$ cat src/rtl/shift_seq_unit.sv
// rtl/shift_seq_unit.sv - Multi-cycle one-bit-per-clock shifter with start/busy/done handshake
// Optional macro: SHIFT_SEQ_EARLY_EXIT_EN (finish early once further steps cannot change the value)
module shift_seq_unit (
    input  logic        clk,
    input  logic        rst_n,
    input  logic        start,
    input  logic [31:0] a,
    input  logic [4:0]  shamt,
    input  logic        dir,
    input  logic        arith,
    output logic        busy,
    output logic        done,
    output logic [31:0] result
);

    typedef enum logic [1:0] {
        S_IDLE  = 2'd0,
        S_SHIFT = 2'd1,
        S_DONE  = 2'd2
    } state_t;

    state_t      state;
    logic [31:0] work;
    logic [4:0]  cnt;
    logic        dir_q;
    logic        arith_q;
    logic [31:0] step;
    logic        early_exit;

    // Single-bit shift stage; fill bit is the sign only for arithmetic right shifts.
    always_comb begin
        step = work;
        if (!dir_q) begin
            step = {work[30:0], 1'b0};
        end else begin
            step = {arith_q & work[31], work[31:1]};
        end
    end

`ifdef SHIFT_SEQ_EARLY_EXIT_EN
    assign early_exit = (work == 32'h0) ||
                        (dir_q && arith_q && (work == 32'hFFFF_FFFF));
`else
    assign early_exit = 1'b0;
`endif

    always_ff @(posedge clk or negedge rst_n) begin
        if (!rst_n) begin
            state   <= S_IDLE;
            work    <= 32'h0;
            cnt     <= 5'd0;
            dir_q   <= 1'b0;
            arith_q <= 1'b0;
            result  <= 32'h0;
            busy    <= 1'b0;
            done    <= 1'b0;
        end else begin
            case (state)
                // DONE accepts a new start exactly like IDLE for back-to-back issue.
                S_IDLE, S_DONE: begin
                    done <= 1'b0;
                    if (start) begin
                        work    <= a;
                        cnt     <= shamt;
                        dir_q   <= dir;
                        arith_q <= arith;
                        state   <= S_SHIFT;
                        busy    <= 1'b1;
                    end else begin
                        state <= S_IDLE;
                        busy  <= 1'b0;
                    end
                end
                S_SHIFT: begin
                    if ((cnt == 5'd0) || early_exit) begin
                        result <= work;
                        state  <= S_DONE;
                        busy   <= 1'b0;
                        done   <= 1'b1;
                    end else begin
                        work <= step;
                        cnt  <= cnt - 5'd1;
                    end
                end
                default: begin
                    state <= S_IDLE;
                    busy  <= 1'b0;
                    done  <= 1'b0;
                end
            endcase
        end
    end

endmodule

$ cat config.mk
export PLATFORM = asap7
export DESIGN_NAME = shift_seq_unit
export DESIGN_NICKNAME = d
export VERILOG_FILES = /design/src/rtl/shift_seq_unit.sv
export SDC_FILE = /design/constraint.sdc
export NUM_CORES = 1
export LEC_CHECK = 0
export ABC_AREA = 0
export BUFFER_PORTS_ARGS = -buffer_cell BUFx2_ASAP7_75t_R
export CAP_MARGIN = 20
export CORE_MARGIN = 1.5
export CORE_UTILIZATION = 30
export CORNER = TC
export DETAILED_ROUTE_END_ITERATION = 7
export PLACE_DENSITY = 0.5
export SYNTH_ARGS = -nofsm -noshare
export SYNTH_HDL_FRONTEND = slang
export SYNTH_SLANG_ARGS = --single-unit
$ cat constraint.sdc
# times in ps, capacitances in fF
create_clock -name clk -period 265 [get_ports clk]
set_clock_uncertainty 5 [all_clocks]
set_input_delay 53 -clock clk [delete_from_list [all_inputs] [get_ports clk]]
set_output_delay 53 -clock clk [all_outputs]
set_load 0.5 [all_outputs]
# Word level (Yosys, flattened, before mapping)
# Index checks and enable logic that the tools add are counted.
# word_totals
regBits	75
in_bits	42
wordCells	37
# classes
add_sub_neg	1
n_eq_ne	5
mux	15
n_bitwise	1
reduce_logical	7
# op_table
operator	count
$mux 32	3
$pmux 32 s2	1
$mux 5	2
$pmux 5 s2	1
$ne 2x2->1 const B	3
$logic_not 5->1	1
$mux 1	5
$sub 5x1->5 const B	1
$pmux 2 s2	1
$reduce_and 2->1	2
$reduce_and 3->1	1
$eq 2x1->1 const B	1
$eq 2x2->1 const B	1
$logic_not 2->1	1
$mux 2	1
$pmux 1 s2	1
$reduce_bool 2->1	1
$reduce_or 2->1	1
$and 1x1->1	1

# Logic depth before layout (Yosys ltp)
# logic_depth
word_depth	4
ltp_mapped	7

# Worst setup path before layout
# OpenSTA, ideal clock, no wires.
# synth_timing
path_type	reg2reg
startpoint	register cnt[0]
endpoint	register result[31]
setup_time_ps	18.8
arrival_ps	226.8
t_required_ps	241.2
setup_slack_ps	14.4
path_stages_with_launch	6
path_buffers	2
period_less_slack_ps	250.6
cell_sequence	DFFASRHQNx1 > AND4x2 > AND4x2 > BUFx12f > BUFx6f > OA21x2
# synth_via
elab_chain_cells	2
# synth_lines
item	line_no	text
from (decl)	24	logic [4:0] cnt;
from (signal assigned)	64	cnt <= shamt;
from (signal assigned)	82	cnt <= cnt - 5'd1;
$logic_not 5->1	75	if ((cnt == 5'd0) || early_exit) begin
$reduce_and 2->1 (no source line)	-	
to (signal assigned)	76	result <= work;
to (decl)	13	output logic [31:0] result
# No other way between the ends.
# A chain may end at the register's enable or synchronous reset.

# Worst setup path after layout
# layout_timing
startpoint	register cnt[3]
endpoint	register result[18]
# Same word-level chain as after synthesis.

==> impl_metrics.toml <==
[cells_and_area]
finalCoreUtilization = 0.3742
insertedDiodeCount = 0
nets = 661
stdcell_area_um2 = 75.19
relative_area_change_from_synthesis_to_final_layout_pct = 21.83
drive_above_1_share = 0.3782
commonest_non_fill_non_tap_cell_in_the_layout = "OA21x2_ASAP7_75t_R"
mostFrequentLayoutCells = "OA21x2_ASAP7_75t_R, AO21x1_ASAP7_75t_R, BUFx2_ASAP7_75t_R"

[critical_path]
start_kind = "register"
timing.rr.end = "result[18]"
critical_path_required_ps = 306
setup_slack_on_the_worst_flop_to_flop_path_ps = 5
timing.rr.start = "cnt[3]"
end_kind = "register"
worst-r2r-cell-count = 4
worst_setup_sp = "cnt[3]"
worst-endpoint-arrival_ps = 301
cp_max_fo = 33
setup.worst_path.class = "register to register"

[timing]
grt_setup_unrepaired = "yes"
fin_hold_ws_ps = 3.284
final.setup.tns_ps = 0
hold_viol_final = 0
final_max_slew_viol_count = 0
setup-violations-final = 0
timing.fmax_mhz = 3851
min_period_ps = 259.6
relSlewSlack = 0.7289
fin_crit_sh = 0.9798
tightestPinTransition_ps = 86.75

[synthesis]
synth_async_sr_flop_share = 1.000
synth.cell_area_um2 = 61.72
synth_seq_area_share = 0.4484
synth_area_per_cell_um2 = 0.1333
post_synth_main_area_contributors = "DFFASRHQNx1_ASAP7_75t_R, OA21x2_ASAP7_75t_R, AO21x1_ASAP7_75t_R, NAND2x1_ASAP7_75t_R, INVx1_ASAP7_75t_R"
post_synth_inst_count = 463
synth.largest_area_cell = "DFFASRHQNx1_ASAP7_75t_R"
yosys_register_bits = 73
prevailing_post_synth_register_cell = "DFFASRHQNx1_ASAP7_75t_R"
yosys.area.top_type_share = 0.4484
count_of_different_cell_masters_after_synthesis = 28
synthesis.yosys.warnings = 1

[clock_tree]
clkSlewWorstSetupHoldPaths_ps = 24
cts_tree = "built"
max-clock-path-buffers = 2
ctsHtreeMaxLevel = 3
clk_latency_ps = 64
cts_inserted_buffers = 9
cts.root.buffer_cell = "BUFx4_ASAP7_75t_R"
numClockSinks = 73

[floorplanning]
die_h_um = 17.34
io_pins = 76
die_width_um = 17.34
rows = 52
die_ar_um2 = 300.8
initial_utilization = 0.3072
design.core.area_um2 = 200.9

[power_and_ir_drop]
worst_ir_drop_vdd_uv = 4935
combinationalPowerShare = 0.557
switching_power_uw = 778.5
p_leak_nw = 53.98
power_density_nw_per_um2 = 28450
power_consumption_mw = 2.139
clockPowerShare = 0.103
share_of_total_power_in_sequential_cells = 0.339
intPower_mw = 1.360
power_switching_share = 0.3640

[route]
detail_route.wirelength.m2_um = 581
wirelength_um = 1434
route.detailed.drc = 0
m3_wirelength_um = 694
drt.antenna.violating_nets = 0
routedWlPerCell_um = 1.970
route.vias.total = 4606
detailroute.wirelength.m4_um = 99
via_count_normalized_by_instance_count = 6.327
route.top_layer_used = "M5"
initialDrtViolationCount = 86
router_iterations_before_antenna_repair = 3

[global_route]
grt_usage = 0.05804
grt_start_max_net_pins = 46
overflow = 0
grt_pass1_wl_um = 2232
grt_pass1_vias = 4337

[placement]
io_buffers = 75
gp_congestion = 0.5131
dpl_cell_area_um2 = 72.70
detailedPlacementHpwl_um = 1020

[run_status]
status = "complete, no violations"

[min_path]
hp-class = "input pin to async pin"

[run]
drv.max_cap_violation_count = 0
critical path, cell delays in order (launching register included):
cell and delay, ps:
DFFASRHQNx1_ASAP7_75t_R 66, AND4x2_ASAP7_75t_R 48, AND4x2_ASAP7_75t_R 46, BUFx10_ASAP7_75t_R 34
OA21x2_ASAP7_75t_R 31
routing by layer:
layer | vias up | global-route usage
M4 | 51 | 0.01887
M1 | 1754 | -
M7 | - | 0
M5 | 0 | 0.02160
M2 | 2589 | 0.1294
M3 | 212 | 0.1142
M6 | 0 | 0
repair_timing:
| item | in CTS | in global routing |
|---|---|---|
| endpoints found under the setup margin | 2 | 17 |
| setup buffers | 3 | 2 |
| gates resized for setup | 1 | 6 |
| cloned | 1 | 0 |
| pin swaps | 0 | 0 |
| endpoints found under the hold margin | 13 | 1 |
| hold buffers | 1 | 1 |
cells in the mapped netlist (3+ instances only):
cell,number
AND3x1_ASAP7_75t_R,4
BUFx6f_ASAP7_75t_R,3
BUFx3_ASAP7_75t_R,5
BUFx2_ASAP7_75t_R,22
NAND2x1_ASAP7_75t_R,36
OA211x2_ASAP7_75t_R,5
AO21x1_ASAP7_75t_R,93
OA21x2_ASAP7_75t_R,95
DFFASRHQNx1_ASAP7_75t_R,73
NOR2x1_ASAP7_75t_R,29
BUFx12f_ASAP7_75t_R,4
INVx1_ASAP7_75t_R,70
final cells by class:
| type | instances | area (µm²) |
|---|---|---|
| tie cells | 73 | 3.193 |
| clock buffers | 12 | 1.371 |
| multi-input cells | 284 | 27.34 |
| flip-flops and latches | 73 | 27.67 |
| inverters | 71 | 3.164 |
| fillers | 1077 | 125.7 |
| repair buffers | 107 | 9.113 |
| well taps | 104 | 3.033 |
| clock inverters | 4 | 0.3062 |
power groups by stage:
stage	combinational (mW)	sequential [mW]	clock [mW]
2_1_floorplan	0.978	0.721	0
3_3_place_gp	1.17	0.741	0
3_5_place_dp	1.18	0.740	0
4_1_cts	1.20	0.728	0.225
5_1_grt	1.26	0.738	0.235
6_report	1.19	0.726	0.221
cells by family after synthesis:
family / after synthesis / synth area share
other: 1 / 0.0007087
flip-flops: 73 / 0.4484
buffers and inverters: 105 / 0.1082
XOR/XNOR: 1 / 0.002599
AO/OA/AOI/OAI: 202 / 0.3185
AND/OR/NAND/NOR: 81 / 0.1217
worst max path at each step:
stage,end,cells after the start
6_report,result[18],4
4_1_cts,busy,4
5_1_grt,busy,4
2_1_floorplan,result[31],5
3_3_place_gp,work[12],6
3_5_place_dp,work[10],6
flip-flops by register name (all words and copies together), names as in the netlist:
name	flops
result	32
dir_q	1
done	1
cnt	5
arith_q	1
busy	1
work	32
through the flow:
| step | cells | worst slack [ps] |
|---|---|---|
| 4_1_cts | 725 | 0.1847 |
| 3_3_place_gp | 704 | 13.77 |
| 3_5_place_dp | 704 | 11.82 |
| 2_1_floorplan | 535 | 14.42 |
| 5_1_grt | 728 | -0.2981 |
| 6_report | 728 | 5.356 |
No activity file was read; power rests on OpenSTA's default activity.
